`src/rtl/drac_pkg.sv`:
```
// Shared types for the data cache request tracker: entry state encoding,
// per-entry control record and cache command codes.
package drac_pkg;

  typedef enum logic [2:0] {
    StFree,
    StPend,
    StIssued,
    StDone,
    StZombie
  } tracker_state_t;

  typedef struct packed {
    tracker_state_t state;
    logic           is_store;
    logic [3:0]     op_type;
    logic [4:0]     rd;
    logic           xcpt;
  } tracker_entry_t;

  localparam logic [4:0] CmdLoad  = 5'b00000;
  localparam logic [4:0] CmdStore = 5'b00001;

  function automatic logic [4:0] cmd_of(input logic is_store);
    return is_store ? CmdStore : CmdLoad;
  endfunction

endpackage

```
`src/rtl/tracker_oldest_pend.sv`:
```
// Rotating priority finder: returns the first set bit of pend_i at or after
// head_i, wrapping modulo DEPTH, i.e. the oldest pending entry.
module tracker_oldest_pend #(
  parameter int unsigned DEPTH = 4,
  localparam int unsigned IdxW = $clog2(DEPTH)
) (
  input  logic [DEPTH-1:0] pend_i,
  input  logic [IdxW-1:0]  head_i,
  output logic             found_o,
  output logic [IdxW-1:0]  idx_o
);

  logic [IdxW-1:0] cand;

  always_comb begin
    found_o = 1'b0;
    idx_o   = head_i;
    cand    = head_i;
    for (int unsigned i = 0; i < DEPTH; i++) begin
      // DEPTH is a power of two, so the index add wraps naturally.
      cand = head_i + IdxW'(i);
      if (!found_o && pend_i[cand]) begin
        found_o = 1'b1;
        idx_o   = cand;
      end
    end
  end

endmodule

```
`src/rtl/dcache_req_tracker.sv`:
```
// Circular tracker for up to DEPTH outstanding data cache requests: issues
// oldest-first with entry-index tags, replays nacks, retires in program order.
module dcache_req_tracker
  import drac_pkg::*;
#(
  parameter int unsigned DEPTH  = 4,
  parameter int unsigned ADDR_W = 40,
  parameter int unsigned DATA_W = 64,
  parameter int unsigned TAG_W  = 8
) (
  input  logic              clk_i,
  input  logic              rstn_i,
  input  logic              req_valid_i,
  output logic              req_ready_o,
  input  logic              req_is_store_i,
  input  logic [ADDR_W-1:0] req_addr_i,
  input  logic [DATA_W-1:0] req_data_i,
  input  logic [3:0]        req_op_type_i,
  input  logic [4:0]        req_rd_i,
  input  logic              kill_i,
  output logic              dmem_req_valid_o,
  input  logic              dmem_req_ready_i,
  output logic [4:0]        dmem_req_cmd_o,
  output logic [ADDR_W-1:0] dmem_req_addr_o,
  output logic [DATA_W-1:0] dmem_req_data_o,
  output logic [3:0]        dmem_op_type_o,
  output logic [TAG_W-1:0]  dmem_req_tag_o,
  output logic              dmem_req_kill_o,
  input  logic              dmem_resp_valid_i,
  input  logic              dmem_resp_nack_i,
  input  logic [TAG_W-1:0]  dmem_resp_tag_i,
  input  logic [DATA_W-1:0] dmem_resp_data_i,
  input  logic              dmem_xcpt_i,
  output logic              resp_valid_o,
  input  logic              resp_ready_i,
  output logic [DATA_W-1:0] resp_data_o,
  output logic [4:0]        resp_rd_o,
  output logic              resp_xcpt_o,
  output logic              dmem_is_load_o,
  output logic              dmem_is_store_o
);

  localparam int unsigned IdxW = $clog2(DEPTH);

  tracker_entry_t    ent_q   [DEPTH];
  tracker_entry_t    ent_d   [DEPTH];
  logic [ADDR_W-1:0] addr_q  [DEPTH];
  logic [DATA_W-1:0] wdata_q [DEPTH];
  logic [DATA_W-1:0] rdata_q [DEPTH];
  logic [DATA_W-1:0] rdata_d [DEPTH];

  logic [IdxW-1:0] head_q, head_d;
  logic [IdxW-1:0] tail_q, tail_d;
  logic [IdxW-1:0] issue_q, issue_d;
  logic            hold_q, hold_d;
  logic            drain_q, drain_d;
  logic            kill_pulse_q;
  logic            is_load_q, is_store_q;

  logic [DEPTH-1:0] pend_vec;
  logic             pend_found;
  logic [IdxW-1:0]  pend_idx;
  logic [IdxW-1:0]  sel_idx;
  logic             sel_vld;
  logic             alloc, issue_hs, retire;
  logic             tag_ok, resp_hit, nack_hit;
  logic [IdxW-1:0]  resp_idx;
  logic             zombie_any;

  always_comb begin
    pend_vec = '0;
    for (int unsigned i = 0; i < DEPTH; i++) begin
      pend_vec[i] = (ent_q[i].state == StPend);
    end
  end

  tracker_oldest_pend #(
    .DEPTH (DEPTH)
  ) u_oldest_pend (
    .pend_i  (pend_vec),
    .head_i  (head_q),
    .found_o (pend_found),
    .idx_o   (pend_idx)
  );

  // A presented but unaccepted request is pinned so its fields stay stable
  // even if an older entry is nacked back to pending meanwhile.
  assign sel_idx = hold_q ? issue_q : pend_idx;
  assign sel_vld = hold_q | pend_found;

  assign req_ready_o      = (ent_q[tail_q].state == StFree) & ~drain_q & ~kill_i;
  assign dmem_req_valid_o = sel_vld & ~kill_i;
  assign resp_valid_o     = (ent_q[head_q].state == StDone) & ~drain_q & ~kill_i;

  assign alloc    = req_valid_i & req_ready_o;
  assign issue_hs = dmem_req_valid_o & dmem_req_ready_i;
  assign retire   = resp_valid_o & resp_ready_i;

  // Tags with nonzero upper bits never name a tracker entry.
  assign tag_ok   = ((dmem_resp_tag_i >> IdxW) == '0);
  assign resp_idx = dmem_resp_tag_i[IdxW-1:0];
  assign resp_hit = dmem_resp_valid_i & tag_ok;
  assign nack_hit = dmem_resp_nack_i & tag_ok & ~dmem_resp_valid_i;

  assign dmem_req_cmd_o  = cmd_of(ent_q[sel_idx].is_store);
  assign dmem_req_addr_o = addr_q[sel_idx];
  assign dmem_req_data_o = wdata_q[sel_idx];
  assign dmem_op_type_o  = ent_q[sel_idx].op_type;
  assign dmem_req_tag_o  = TAG_W'(sel_idx);
  assign dmem_req_kill_o = kill_pulse_q;

  assign resp_data_o = rdata_q[head_q];
  assign resp_rd_o   = ent_q[head_q].rd;
  assign resp_xcpt_o = ent_q[head_q].xcpt;

  assign dmem_is_load_o  = is_load_q;
  assign dmem_is_store_o = is_store_q;

  always_comb begin
    ent_d   = ent_q;
    rdata_d = rdata_q;
    for (int unsigned i = 0; i < DEPTH; i++) begin
      if (alloc && tail_q == IdxW'(i)) begin
        ent_d[i].state    = StPend;
        ent_d[i].is_store = req_is_store_i;
        ent_d[i].op_type  = req_op_type_i;
        ent_d[i].rd       = req_rd_i;
        ent_d[i].xcpt     = 1'b0;
      end
      if (issue_hs && sel_idx == IdxW'(i)) begin
        ent_d[i].state = StIssued;
      end
      if (retire && head_q == IdxW'(i)) begin
        ent_d[i].state = StFree;
      end
      if (resp_hit && resp_idx == IdxW'(i)) begin
        if (ent_q[i].state == StIssued) begin
          ent_d[i].state = StDone;
          ent_d[i].xcpt  = dmem_xcpt_i;
          rdata_d[i]     = ent_q[i].is_store ? '0 : dmem_resp_data_i;
        end else if (ent_q[i].state == StZombie) begin
          ent_d[i].state = StFree;
        end
      end else if (nack_hit && resp_idx == IdxW'(i)) begin
        if (ent_q[i].state == StIssued) begin
          ent_d[i].state = StPend;
        end else if (ent_q[i].state == StZombie) begin
          ent_d[i].state = StFree;
        end
      end
      // Requests the cache already holds must be drained as zombies.
      if (kill_i) begin
        ent_d[i].state = (ent_d[i].state == StIssued || ent_d[i].state == StZombie) ?
                         StZombie : StFree;
      end
    end
  end

  always_comb begin
    zombie_any = 1'b0;
    for (int unsigned i = 0; i < DEPTH; i++) begin
      zombie_any = zombie_any | (ent_d[i].state == StZombie);
    end
  end

  always_comb begin
    head_d  = head_q + IdxW'(retire);
    tail_d  = tail_q + IdxW'(alloc);
    hold_d  = dmem_req_valid_o & ~dmem_req_ready_i;
    issue_d = hold_d ? sel_idx : issue_q;
    drain_d = zombie_any;
    if ((kill_i || drain_q) && !zombie_any) begin
      head_d  = '0;
      tail_d  = '0;
      issue_d = '0;
    end
  end

  always_ff @(posedge clk_i or negedge rstn_i) begin
    if (!rstn_i) begin
      for (int unsigned i = 0; i < DEPTH; i++) begin
        ent_q[i]   <= '{state: StFree, default: '0};
        addr_q[i]  <= '0;
        wdata_q[i] <= '0;
        rdata_q[i] <= '0;
      end
      head_q       <= '0;
      tail_q       <= '0;
      issue_q      <= '0;
      hold_q       <= 1'b0;
      drain_q      <= 1'b0;
      kill_pulse_q <= 1'b0;
      is_load_q    <= 1'b0;
      is_store_q   <= 1'b0;
    end else begin
      ent_q   <= ent_d;
      rdata_q <= rdata_d;
      if (alloc) begin
        addr_q[tail_q]  <= req_addr_i;
        wdata_q[tail_q] <= req_data_i;
      end
      head_q       <= head_d;
      tail_q       <= tail_d;
      issue_q      <= issue_d;
      hold_q       <= hold_d;
      drain_q      <= drain_d;
      kill_pulse_q <= kill_i;
      is_load_q    <= issue_hs & ~ent_q[sel_idx].is_store;
      is_store_q   <= issue_hs & ent_q[sel_idx].is_store;
    end
  end

  held_entry_pending: assert property (@(posedge clk_i) disable iff (!rstn_i)
    hold_q |-> ent_q[issue_q].state == StPend);

endmodule

```
`config.mk`:
```
export PLATFORM = ihp-sg13g2
export DESIGN_NAME = dcache_req_tracker
export DESIGN_NICKNAME = d
export VERILOG_FILES = /design/src/rtl/drac_pkg.sv /design/src/rtl/tracker_oldest_pend.sv /design/src/rtl/dcache_req_tracker.sv
export SDC_FILE = /design/constraint.sdc
export NUM_CORES = 1
export LEC_CHECK = 0
export BUFFER_PORTS_ARGS = -buffer_cell sg13g2_buf_2
export CELL_PAD_IN_SITES_DETAIL_PLACEMENT = 0
export CELL_PAD_IN_SITES_GLOBAL_PLACEMENT = 1
export CORE_ASPECT_RATIO = 0.6
export CORE_MARGIN = 24
export CORE_UTILIZATION = 40
export CTS_CLUSTER_SIZE = 5
export DETAILED_ROUTE_END_ITERATION = 16
export GPL_ROUTABILITY_DRIVEN = 0
export PLACE_DENSITY_LB_ADDON = 0.1
export SLEW_MARGIN = 0
export SYNTH_ARGS = -nofsm -noshare
export SYNTH_HDL_FRONTEND = slang
export SYNTH_SLANG_ARGS = --single-unit
```
`constraint.sdc`:
```
create_clock -name clk_i -period 3.1 [get_ports clk_i]
set_input_delay 0.62 -clock clk_i [delete_from_list [all_inputs] [get_ports clk_i]]
set_output_delay 0.62 -clock clk_i [all_outputs]
set_load 0.05 [all_outputs]
```
After elaboration in Yosys (flattened, before gate mapping)
Index checks and enable logic that the tools add are counted.
Storage, ports and cells
  bits in registers: 739
  input bits: 195
  output and inout bits: 197
  logic and storage cells: 258
Cells by class
  $add $sub $neg: 5
  $lt $le $gt $ge: 8
  equality and inequality tests: 37
  mux-type cells: 97
  bitwise logic cells: 26
  reduce and logical (&&, ||, !) cells: 45
Operator list (number)
  $mux W64: 9
  $bmux W64 S2: 2
  $bwmux W256: 1
  $bwmux W160: 1
  $demux W64 S2: 1
  $mux W40: 3
  $mux W14: 8
  $mux W3: 36
  $bmux W14 S2: 3
  $bmux W40 S2: 1
  $demux W40 S2: 1
  $eq A3 B3 Y1 const B: 12
  $eq A3 B2 Y1 const B: 9
  $logic_and A1 B1 Y1: 25
  $mux W11: 2
  $mux W1: 17
  $eq A2 B2 Y1 const B: 8
  $mux W2: 8
  $and A1 B1 Y1: 14
  $eq A3 B1 Y1 const B: 4
  $lt A2 B3 Y1 const B: 4
  $ge A3 B3 Y1 const B: 3
  $not A2 Y3: 3
  $bmux W1 S2: 4
  14 further kinds: 39

Logic depth before layout (Yosys ltp)
Gate-level depths: netlist of run 1.
  depth in word-level cells: 34
  mapped depth: 14
  depth with buffers taken out: 9

Cells and area by module
From an unflattened synthesis of run 1, not the netlist that was laid out.
Unflattened totals
  cell total of the unflattened synthesis: 2590
  area total of the unflattened synthesis: 61749.2 um^2
By module, submodules not included
  dcache_req_tracker: instances 1, cells each 2571, area an instance 61573.3 um^2, sequential area each 36202.7 um^2
  tracker_oldest_pend: instances 1, cells each 19, area an instance 175.9 um^2, sequential area each 0.0 um^2

Worst setup path after synthesis of run 1
No wires, ideal clock.
  kind: register to output
  start point: register ent_q[26] (netlist name)
  end point: output port dmem_req_addr_o[15]
  data arrival time: 1.740 ns
  required time: 2.480 ns
  path slack: 0.740 ns
  stages on the path, launching flop included: 12
  path buffers: 4
  path through: dfrbpq_1 -> buf_8 -> nor2_2 -> nand3_1 -> a221oi_1 -> nor4_2 -> or2_1 -> buf_1 -> buf_2 -> inv_2 -> buf_2 -> mux4_1
On the way
  word-level cells in the longest chain between the ends: 18
  elaborated cells on any way between the ends: 26
  those cells by class: eq/ne (1); mux (18); bitwise (1); reduce/logical (6)
RTL lines
  from (decl): RTL line dcache_req_tracker.sv:45  | tracker_entry_t ent_q [DEPTH];
  from (signal assigned): RTL line dcache_req_tracker.sv:196  | ent_q <= ent_d;
  $eq A3 B1 Y1 (*): RTL line dcache_req_tracker.sv:73  | pend_vec[i] = (ent_q[i].state == StPend);
  $bmux W1 S2: RTL line tracker_oldest_pend.sv:22  | if (!found_o && pend_i[cand]) begin
  $mux W1 (not written as such): RTL line tracker_oldest_pend.sv:22
  $mux W1: RTL line tracker_oldest_pend.sv:22
  $logic_not A1 Y1: RTL line tracker_oldest_pend.sv:22
  $logic_and A1 B1 Y1: RTL line tracker_oldest_pend.sv:22
  $mux W1: RTL line tracker_oldest_pend.sv:22
  $logic_not A1 Y1: RTL line tracker_oldest_pend.sv:22
  (+2 left out)
  $logic_not A1 Y1: RTL line tracker_oldest_pend.sv:22
  $logic_and A1 B1 Y1: RTL line tracker_oldest_pend.sv:22
  $mux W2 (*): RTL line tracker_oldest_pend.sv:22
  $mux W2 (*): RTL line dcache_req_tracker.sv:88  | assign sel_idx = hold_q ? issue_q : pend_idx;
  named net dmem_req_tag_o[1]: RTL line dcache_req_tracker.sv:27  | output logic [TAG_W-1:0] dmem_req_tag_o,
  $not A2 Y3 (not written as such) (*): RTL line dcache_req_tracker.sv:106  | assign dmem_req_addr_o = addr_q[sel_idx];
  $bmux W40 S2 (*): RTL line dcache_req_tracker.sv:106
  $mux W40 (not written as such) (*) (2 in a row): RTL line dcache_req_tracker.sv:106
  to (decl): RTL line dcache_req_tracker.sv:24  | output logic [ADDR_W-1:0] dmem_req_addr_o,
Mark *: on every way through the listed nets, which the timed path passes. The rest lies on a longest branch. The select of a mux whose other input is x is not followed.

Worst setup path after layout of run 1
  start point: register head_q[1]
  end point: output port dmem_req_cmd_o[0]
On the way
  word-level cells in the longest chain between the ends: 18
  elaborated cells on any way between the ends: 29
  those cells by class: add/sub (3); mux (19); bitwise (1); reduce/logical (6)
RTL lines
  from (decl): RTL line dcache_req_tracker.sv:52  | logic [IdxW-1:0] head_q, head_d;
  from (signal assigned): RTL line dcache_req_tracker.sv:187  | head_q <= '0;
  from (signal assigned): RTL line dcache_req_tracker.sv:202  | head_q <= head_d;
  parallel branches: the longest is 11 deep, another holds $add A2 B1 Y2
  $mux W2 (*): RTL line tracker_oldest_pend.sv:22
  $mux W2 (*): RTL line dcache_req_tracker.sv:88
  $not A2 Y3 (not written as such) (*): RTL line dcache_req_tracker.sv:105  | assign dmem_req_cmd_o = cmd_of(ent_q[sel_idx].is_store);
  $bmux W14 S2 (*): RTL line dcache_req_tracker.sv:105
  $mux W11 (not written as such) (*) (2 in a row): RTL line dcache_req_tracker.sv:105
  $mux W1 (*): RTL line drac_pkg.sv:25  | return is_store ? CmdStore : CmdLoad;
  to (decl): RTL line dcache_req_tracker.sv:23  | output logic [4:0] dmem_req_cmd_o,
Every way passes the cells marked *. The select of a mux whose other input is x is not followed.

==> results of run 1 <==
layout by cell type (no fill, tap or decap), types with 6 or more instances in the layout:
cell,instances
and2_1,17
mux2_1,458
dfrbpq_1,738
nand2_1,276
a21oi_1,13
inv_1,22
nand2b_1,258
tielo,10
nor2_1,27
buf_2,433
buf_16,210
buf_4,14
a22oi_1,14
o21ai_1,274
buf_1,349
nor2b_1,13
a221oi_1,8
buf_8,13
nand3_1,20
nor3_1,15
nand4_1,6
nor4_1,6
mux4_1,179
critical path, delay by kind of cell, from the launching register on:
family                 cells  cell delay, ps
AND/OR/NAND/NOR            2             190
buffers and inverters      5             760
flip-flops                 1             210
multiplexers               1             270
AO/OA/AOI/OAI              3             400
sequential cells by signal, summed over array words and instances, names as in the netlist:
name             count
dmem_req_kill_o      1
head_q               2
drain_q              1
wdata_q            256
hold_q               1
dmem_is_store_o      1
issue_q              2
tail_q               2
addr_q             160
rdata_q            256
dmem_is_load_o       1
ent_q               56
power groups by stage:
| stage | clock, mW | combinational [mW] | sequential (mW) |
|---|---|---|---|
| 2_1_floorplan | 0 | 4.36 | 16.1 |
| 3_3_place_gp | 0 | 6.03 | 16.4 |
| 3_5_place_dp | 0 | 6.07 | 16.4 |
| 4_1_cts | 13.6 | 6.12 | 16.4 |
| 5_1_grt | 14.0 | 6.46 | 16.5 |
| 6_report | 13.6 | 6.03 | 16.3 |
logic make-up (layout without fill, tap and decap cells):
kind of cell | count (synthesis) | after routing | share of synthesized area [%]
other | 1 | 10 | 0.0117
xor gates and xnor gates | 1 | 1 | 0.0235
muxes | 637 | 637 | 24.5
and+or+nand+nor | 665 | 665 | 9.05
DFF | 739 | 739 | 58.5
buffers and inverters | 255 | 1043 | 3.20
AOI/OAI and AO/OA | 315 | 315 | 4.76
final cells by class:
class / instances / share of cell area, %
Sequential cell: 739 / 47.3
Multi-Input combinational cell: 1618 / 30.9
Clock buffer: 209 / 12.4
Timing Repair Buffer: 810 / 9.16
Inverter: 23 / 0.168
Tie cell: 10 / 0.0947
Clock inverter: 1 / 0.00711
how the worst max path moves through the flow:
| stage | startpoint | end | slack [ps] |
|---|---|---|---|
| floorplan | ent_q[26] | dmem_req_addr_o[15] | 740 |
| global route | ent_q[27] | dmem_req_data_o[16] | -20 |
| detailed placement | kill_i | addr_q[19] | 240 |
| global placement | kill_i | addr_q[10] | 260 |
| CTS | ent_q[26] | dmem_op_type_o[2] | 7 |
| finish | head_q[1] | dmem_req_cmd_o[0] | 240 |
repair_timing:
action | CTS | global route
setup endpoints to repair | 122 | 98
setup buffers | 3 | 6
resized for setup | 10 | 18
hold endpoints to repair | 0 | 0
pin swaps | 3 | 4
cells in the mapped netlist (4+ instances only):
master	number
buf_4	8
nor3_1	15
a21oi_1	14
nor2_1	27
or4_1	4
a21o_1	4
nand3_1	20
buf_2	23
buf_8	4
nand4_1	6
or2_1	6
o21ai_1	274
nor2b_1	13
mux4_1	179
dfrbpq_1	739
a221oi_1	8
mux2_1	458
inv_1	21
a22oi_1	14
nor4_1	6
nor2_2	4
and2_1	17
nand2_1	276
nand2b_1	258
buf_1	197
metal layers:
layer   wire length [um]  GRT usage, %
Metal5                55             0
Metal2             73400          21.6
Metal3             72100          17.0
Metal4              1400             0
==> metrics.csv, run 1 <==
stage,metric,value,unit
run_status,status,"complete, but fails checks",
run_status,violations,fanout limit,
timing,tns,0,ps
timing,worst_slack,242,ps
floorplan,die_h,353,um
global_routing,grt_first_pass_wirelength,215,mm
cts,hold_buffers,0,
min_path,hold_depth,2,
setup_path,critPathLaunchType,flop,
layout,final_area,76600,um^2
cts,cts.sinks,739,
detailed_routing,drcViolationCount,0,
yosys,synth_seq_cells,739,
detailed_routing,drt_iter0_markers,876,
cts,cts_buffers,197,
detailed_routing,routed_wl,147,mm
setup_path,rr_endpoint,tail_q[1],
pwr,p_leak,5320,nW
setup_path,ff2ff_setup_slack,810,ps
detailed_routing,drt-pass1-iter-count,5,
pwr,comb_power_share,16.8,%
yosys,syn_inst,2613,
layout,multi_input_area,23700,um^2
timing,clock.fmax,0.350,GHz
yosys,seq_area_frac_synth,58.5,%
timing,hold_viol_final,0,
timing,layout_min_cycle_time,2860,ps
timing,maxSlewHeadroom,62.4,%
floorplan,die_width,556,um
placement,dp_hpwl,112,mm
pwr,power_density,469,nW/um^2
global_routing,grt_max_degree,17,
pwr,power_switching,7.76,mW
global_routing,grt_pass1_vias,26025,
layout,diodes,0,
pwr,total_power,35.9,mW
placement,numPortBuffers,381,
run,drv_cap,0,
layout,finish.utilization,50.6,%
setup_path,path_class,flop to output pin,
setup_path,reg2reg_depth,10,
min_path,hold_end,rdata_q[249],
cts,clk_pin_slew,20,ps
setup_path,cp-end-kind,output pin,
placement,place_ws,240,ps
detailed_routing,avgViaCountPerCell,6.79,
yosys,synthDistinctLibCells,35,
pwr,max-vdd-ir-drop,9970,uV
detailed_routing,ant_nets,0,
setup_path,required,2480,ps
timing,min_period_over_period,92.2,%
timing,report.final.slew_viol_count,0,
setup_path,critPathMaxStageDelay,270,ps
timing,finalSetupViolCount,0,
setup_path,critical-path-slowest-cell,mux4_1,
yosys,yosys.area.top_type,dfrbpq_1,
setup_path,path_cells,buf_1 > nand3_1 > o21ai_1 > a221oi_1 > nor2_1 > a21oi_2 > buf_8 > buf_4 > buf_1 > mux4_1 > buf_2,
layout,final-seq-area,36200,um^2
yosys,syn_area,61900,um^2
layout,drive_gt1_share,20.1,%
layout,final_cells,3410,
yosys,avgSynthCellArea,23.7,um^2
cts,cts_root_buffer,buf_16,
timing,drv_fanout,1,
yosys,ys.flop_type,dfrbpq_1,
detailed_routing,wl_per_cell,43.1,um
min_path,holdCritPathClass,flop to flop,
detailed_routing,vias,23141,
floorplan,dieArea,196000,um^2
layout,final_nets,3594,
global_routing,overflow,0,
cts,clk_path_buf_depth,4,
timing,worst_pin_slew,942,ps
layout,syn2layout_area_growth,23.8,%
floorplan,start_util,40.8,%
cts,cts_tree,built,
pwr,pwr-share-seq,45.5,%
floorplan,std_cell_rows,79,
setup_path,critPathMaxFanout,8,
pwr,switching_share,21.6,%
floorplan,io_pins,392,
global_routing,antenna_found_initial,0,
cts,clk_latency,420,ps
floorplan,tap_cells,0,
setup_path,critPathArrivalTime,2240,ps
min_path,hp-start,rdata_q[249],
yosys,ys_warn_count,1,
setup_path,worstReg2RegStart,head_q[1],
placement,dpl.cell_count,3191,
pwr,p_int,28.2,mW
global_routing,grt_util_all_layers,9.55,%
setup_path,crit_top_cell,buf_1,
placement,dpl_cell_area,66900,um^2
timing,holdWs,279,ps
layout,fillers,8000,
cts,cts_max_level,5,
timing,finalClockSkew,18.1,ps
yosys,synth.area.top_cells,"dfrbpq_1, mux2_1, mux4_1, o21ai_1, nand2b_1",
pwr,clkPwrFrac,37.7,%
floorplan,core,152000,um^2
yosys,yosysTopAreaCellShare,58.5,%
Power figures use the tool's default switching activity.
==> inputs of run 2 (changes only) <==
Settings changed: BUFFER_PORTS_ARGS -buffer_cell sg13g2_buf_2 to -buffer_cell sg13g2_buf_4.
==> metrics.csv, run 2 (synthesis results as in run 1) <==
stage,metric,value,unit,change
run_status,status,"complete, but fails checks",,
run_status,violations,fanout limit,,
cts,clk_path_buf_depth,4,,unchanged
floorplan,dieArea,196000,um^2,unchanged
setup_path,path_cells,nor2_2 > and2_1 > o21ai_1 > a221oi_1 > nor2_1 > a21oi_1 > buf_8 > buf_8 > buf_2 > mux4_1 > buf_4,,
detailed_routing,wl_per_cell,42.2,um,-2.0%
setup_path,critPathArrivalTime,2270,ps,+30 ps
timing,finalClockSkew,13.2,ps,-4.88 ps
floorplan,std_cell_rows,79,,unchanged
setup_path,required,2480,ps,about the same
placement,numPortBuffers,381,,unchanged
floorplan,die_width,556,um,unchanged
cts,cts_buffers,197,,unchanged
layout,fillers,7710,,-3.6%
global_routing,grt_first_pass_wirelength,210,mm,-2.3%
cts,clk_latency,420,ps,about the same
detailed_routing,ant_nets,0,,unchanged
placement,dp_hpwl,111,mm,-0.96%
timing,layout_min_cycle_time,2890,ps,+30.1 ps
timing,hold_viol_final,0,,unchanged
detailed_routing,drcViolationCount,0,,unchanged
floorplan,core,152000,um^2,unchanged
timing,maxSlewHeadroom,81.1,%,+19 points
timing,worst_pin_slew,475,ps,-467 ps
setup_path,critPathLaunchType,flop,,
layout,final_nets,3594,,unchanged
cts,clk_pin_slew,20,ps,about the same
placement,place_ws,349,ps,+108 ps
cts,cts_root_buffer,buf_16,,
pwr,max-vdd-ir-drop,17200,uV,+72%
layout,finish.utilization,51.9,%,+1.4 points
pwr,switching_share,21.4,%,-0.25 points
floorplan,tap_cells,0,,unchanged
setup_path,path_class,flop to output pin,,
global_routing,grt_util_all_layers,9.34,%,-0.21 points
timing,min_period_over_period,93.2,%,+0.97 points
cts,cts_tree,built,,
run,drv_cap,0,,unchanged
layout,layout_common_cells,"dfrbpq_1, mux2_1, buf_4",,
layout,multi_input_area,23700,um^2,about the same
detailed_routing,routed_wl,144,mm,-2.0%
floorplan,start_util,40.8,%,unchanged
floorplan,die_h,353,um,unchanged
setup_path,cp-end-kind,output pin,,
global_routing,overflow,0,,unchanged
pwr,pwr-share-seq,45.0,%,-0.5 points
layout,final_area,78700,um^2,+2.7%
timing,holdWs,281,ps,+1.67 ps
layout,syn2layout_area_growth,27.2,%,
layout,final_cells,3410,,unchanged
global_routing,grt_pass1_vias,25541,,-1.9%
pwr,p_leak,5280,nW,-0.69%
setup_path,critical-path-top-delay-family,buffers and inverters,,
pwr,clkPwrFrac,37.2,%,-0.5 points
detailed_routing,drt-pass1-iter-count,5,,unchanged
layout,drive_gt1_share,19.8,%,-0.29 points
floorplan,io_pins,392,,unchanged
placement,dpl.cell_count,3191,,unchanged
pwr,comb_power_share,17.8,%,+1.0 points
layout,diodes,0,,unchanged
timing,worst_slack,212,ps,-30.1 ps
detailed_routing,vias,23091,,-0.22%
timing,drv_fanout,1,,unchanged
timing,finalSetupViolCount,0,,unchanged
detailed_routing,drt_iter0_markers,1045,,+19%
cts,cts.sinks,739,,unchanged
detailed_routing,avgViaCountPerCell,6.77,,-0.22%
timing,clock.fmax,0.346,GHz,-1.0%
min_path,holdCritPathClass,flop to flop,,
pwr,p_int,28.6,mW,+1.5%
layout,final-seq-area,36200,um^2,about the same
global_routing,antenna_found_initial,0,,unchanged
setup_path,critical-path-slowest-cell,mux4_1,,
placement,dpl_cell_area,69000,um^2,+3.0%
timing,tns,0,ps,unchanged
layout,final_common_cell,dfrbpq_1,,
timing,report.final.slew_viol_count,0,,unchanged
pwr,power_switching,7.76,mW,about the same
pwr,total_power,36.3,mW,+1.1%
pwr,power_density,462,nW/um^2,-1.5%
cts,cts_max_level,5,,unchanged
setup_path,crit_top_cell,buf_8,,
setup_path,path_buf_inv,4,,-1
setup_path,critPathMaxStageDelay,280,ps,about the same
global_routing,grt_max_degree,17,,unchanged
layout,largest_registers,"rdata_q (256), wdata_q (256), addr_q (160)",,
setup_path,critPathMaxFanout,8,,unchanged
run 2: cell types whose count changed in the layout (fill, tap and decap cells not counted):
cell / previous run / this run
buf_2: 433 / 38
buf_4: 14 / 397
buf_1: 349 / 360
a21oi_1: 13 / 14
a21oi_2: 2 / 1
buf_8: 13 / 14
dfrbpq_1: 738 / 737
dfrbpq_2: 1 / 2
nor3_1: 15 / 14
nor3_2: 1 / 2
run 2: cell type report:
cell class                      count  share of cell area (%)
Clock buffer                      209                    12.0
Clock inverter                      1                 0.00692
Inverter                           23                   0.164
Multi-Input combinational cell   1618                    30.1
Sequential cell                   739                    46.0
Tie cell                           10                  0.0922
Timing Repair Buffer              810                    11.6
run 2: routing by layer:
metal | part of all wire, % | track usage, % | vias up | wire, um
Metal5 | 0.025 | 0 | - | 36
Metal3 | 49 | 16.7 | 264 | 70600
Metal1 | - | - | 11641 | -
Metal4 | 1.0 | 0.131 | 12 | 1510
Metal2 | 50 | 20.9 | 11174 | 71900
run 2: worst paths after layout:
path	startpoint	end	slack (ps)	depth (start not counted)
setup / recovery	ent_q[54]	dmem_req_addr_o[38]	210	11
hold / removal	rdata_q[1]	rdata_q[1]	280	2
setup reg to reg	ent_q[54]	head_q[0]	870	10
hold reg to reg	rdata_q[1]	rdata_q[1]	280	2
max in group asynchronous	rstn_i	wdata_q[222]	1680	5
min in group asynchronous	rstn_i	rdata_q[48]	640	2
run 2: timing repair:
action	4_1_cts	5_1_grt
pin swaps	1	7
cloned	0	0
hold buffers	0	0
gates resized for setup	10	30
setup endpoints to repair	78	112
setup buffers	1	8
run 2: tightest hold or removal path, stage by stage, from the launching register on:
cell	delay, ps
dfrbpq_1	170
nand2_1	40
o21ai_1	40
run 2: power by group through the flow:
stage	logic (mW)	clock network, mW	registers, mW
final	6.47	13.5	16.3
after global routing	6.89	14.0	16.5
after CTS	6.55	13.6	16.3
after detailed placement	6.50	0	16.4
after global placement	6.44	0	16.4
after floorplan	4.36	0	16.1
==> inputs of run 3 (changes only) <==
Settings changed: SKIP_LAST_GASP set to 1.
Clock period 3.1 ns to 2.8 ns, I/O delays scaled along.
==> metrics.csv, run 3 (synthesis results as in run 1) <==
stage,metric,value,unit,change
run_status,status,"complete, but fails checks",,
run_status,violations,fanout limit,,
detailed_routing,wl_per_cell,42.5,um,+0.66%
cts,cts_buffers,197,,unchanged
cts,cts_tree,built,,
timing,worst_slack,167,ps,-44.9 ps
detailed_routing,vias,23308,,+0.94%
timing,drv_fanout,1,,unchanged
min_path,hp-start,rdata_q[6],,
cts,clk_path_buf_depth,4,,unchanged
detailed_routing,wl_metal2,72.3,mm,+0.54%
setup_path,ff2ff_setup_slack,500,ps,-370 ps
timing,holdWs,279,ps,-1.44 ps
global_routing,grt_pass1_vias,25932,,+1.5%
layout,layout_common_cells,"dfrbpq_1, mux2_1, buf_4",,
global_routing,grt_first_pass_wirelength,212,mm,+1.2%
timing,worst_pin_slew,491,ps,+16.0 ps
timing,finalSetupViolCount,0,,unchanged
detailed_routing,drt-pass1-iter-count,5,,unchanged
floorplan,die_width,556,um,unchanged
floorplan,io_pins,392,,unchanged
placement,place_ws,122,ps,-226 ps
layout,final_common_cell,dfrbpq_1,,
cts,clk_latency,420,ps,about the same
cts,clk_pin_slew,20,ps,about the same
setup_path,rr_endpoint,tail_q[0],,
timing,min_period_over_period,94.0,%,
min_path,holdCritPathClass,flop to flop,,
detailed_routing,drcViolationCount,0,,unchanged
layout,final_cells,3421,,+0.32%
setup_path,path_class,flop to output pin,,
setup_path,critPathArrivalTime,2070,ps,-200 ps
detailed_routing,ant_nets,0,,unchanged
global_routing,grt_util_all_layers,9.45,%,+0.11 points
min_path,hold_end,rdata_q[6],,
global_routing,grt_max_degree,17,,unchanged
pwr,power_density,510,nW/um^2,+11%
layout,syn2layout_area_growth,28.0,%,
setup_path,critPathLaunchType,flop,,
pwr,max-vdd-ir-drop,14600,uV,-15%
setup_path,reg2reg_depth,12,,+2
cts,cts_root_buffer,buf_16,,
floorplan,std_cell_rows,79,,unchanged
setup_path,required,2240,ps,-240 ps
placement,dp_hpwl,112,mm,+0.81%
timing,hold_viol_final,0,,unchanged
floorplan,core,152000,um^2,unchanged
layout,diodes,0,,unchanged
global_routing,overflow,0,,unchanged
layout,largest_registers,"rdata_q (256), wdata_q (256), addr_q (160)",,
pwr,p_leak,5250,nW,-0.61%
global_routing,antenna_found_initial,0,,unchanged
timing,report.final.slew_viol_count,0,,unchanged
detailed_routing,avgViaCountPerCell,6.81,,+0.62%
setup_path,critPathMaxFanout,7,,-1
setup_path,worstReg2RegStart,ent_q[26],,
min_path,hold_depth,2,,unchanged
timing,maxSlewHeadroom,80.4,%,-0.64 points
detailed_routing,drt_iter0_markers,1101,,+5.4%
cts,cts.sinks,739,,unchanged
run,drv_cap,0,,unchanged
timing,layout_min_cycle_time,2630,ps,
layout,final_nets,3605,,+0.31%
placement,dpl.cell_count,3195,,+0.13%
floorplan,start_util,40.8,%,unchanged
timing,rsz0062_at_grt,yes,,
floorplan,tap_cells,0,,unchanged
setup_path,cp-end-kind,output pin,,
floorplan,die_h,353,um,unchanged
placement,numPortBuffers,381,,unchanged
detailed_routing,routed_wl,145,mm,+0.98%
floorplan,dieArea,196000,um^2,unchanged
layout,drive_gt1_share,20.5,%,+0.73 points
layout,finish.utilization,52.3,%,+0.36 points
timing,finalClockSkew,17.0,ps,+3.76 ps
timing,clock.fmax,0.380,GHz,
detailed_routing,wl_metal4,1.85,mm,+23%
cts,cts_max_level,5,,unchanged
detailed_routing,wl_metal3,71.1,mm,+0.68%
[run 3: changes by cell type in the layout (fill, tap and decap cells not counted), moves of 3 or more]
| cell | before | now |
|---|---|---|
| buf_2 | 38 | 46 |
| buf_4 | 397 | 377 |
| dfrbpq_2 | 2 | 5 |
| buf_1 | 360 | 349 |
| buf_8 | 14 | 47 |
| dfrbpq_1 | 737 | 734 |
[run 3: metrics by stage]
step | area, um^2 | power, mW | TNS [ps]
final | 79200 | 40.4 | 0
after global routing | 79200 | 41.6 | -217
after CTS | 78800 | 40.5 | -146
after detailed placement | 69100 | 25.4 | 0
after global placement | 69100 | 25.4 | 0
after floorplan | 61900 | 22.6 | 0
[run 3: worst max path at each step]
| stage | from | to | slack [ps] |
|---|---|---|---|
| 2_1_floorplan | ent_q[26] | dmem_req_addr_o[15] | 500 |
| 4_1_cts | ent_q[27] | dmem_req_data_o[32] | -20 |
| 3_5_place_dp | dmem_resp_tag_i[4] | issue_q[1] | 120 |
| 3_3_place_gp | dmem_resp_tag_i[4] | head_q[0] | 200 |
| 5_1_grt | ent_q[26] | dmem_req_data_o[38] | -30 |
| 6_report | ent_q[26] | dmem_req_addr_o[15] | 170 |
[run 3: where the power goes]
part           total, mW  internal (mW)  switching (mW)
Clock               15.0           10.8            4.15
Sequential          18.1           17.3           0.821
Combinational       7.39           3.72            3.67
Total               40.4           31.8            8.64
[run 3: cell type report]
cell class / count / area (um^2)
inverters: 23 / 132
clock inverters: 1 / 5.44
fillers: 7749 / 72300
multi-input cells: 1618 / 23700
tie cells: 10 / 72.6
clock buffers: 209 / 9480
flip-flops and latches: 739 / 36200
repair buffers: 821 / 9620
[run 3: per-layer routing]
| layer | GRT usage, % | up-vias | part of all wire, % |
|---|---|---|---|
| Metal2 | 21.3 | 11309 | 50 |
| Metal4 | 0.135 | 18 | 1.3 |
| Metal5 | 0.0427 | - | 0.17 |
| Metal1 | - | 11694 | - |
| Metal3 | 16.8 | 287 | 49 |
[run 3: timing repair]
| item | 4_1_cts | 5_1_grt |
|---|---|---|
| endpoints found under the setup margin | 139 | 131 |
| pin swaps | 6 | 10 |
| setup buffers | 5 | 11 |
| hold buffers | 0 | 0 |
| gates resized for setup | 36 | 47 |
[run 3: critical path, cell delays in order (launching register included)]
cell and delay [ps]:
dfrbpq_2 210, nor2_2 140, nand3_1 120, a221oi_1 230, nor4_2 100, or2_2 190, buf_1 100, inv_4 70
buf_1 100, mux4_1 270, buf_4 130
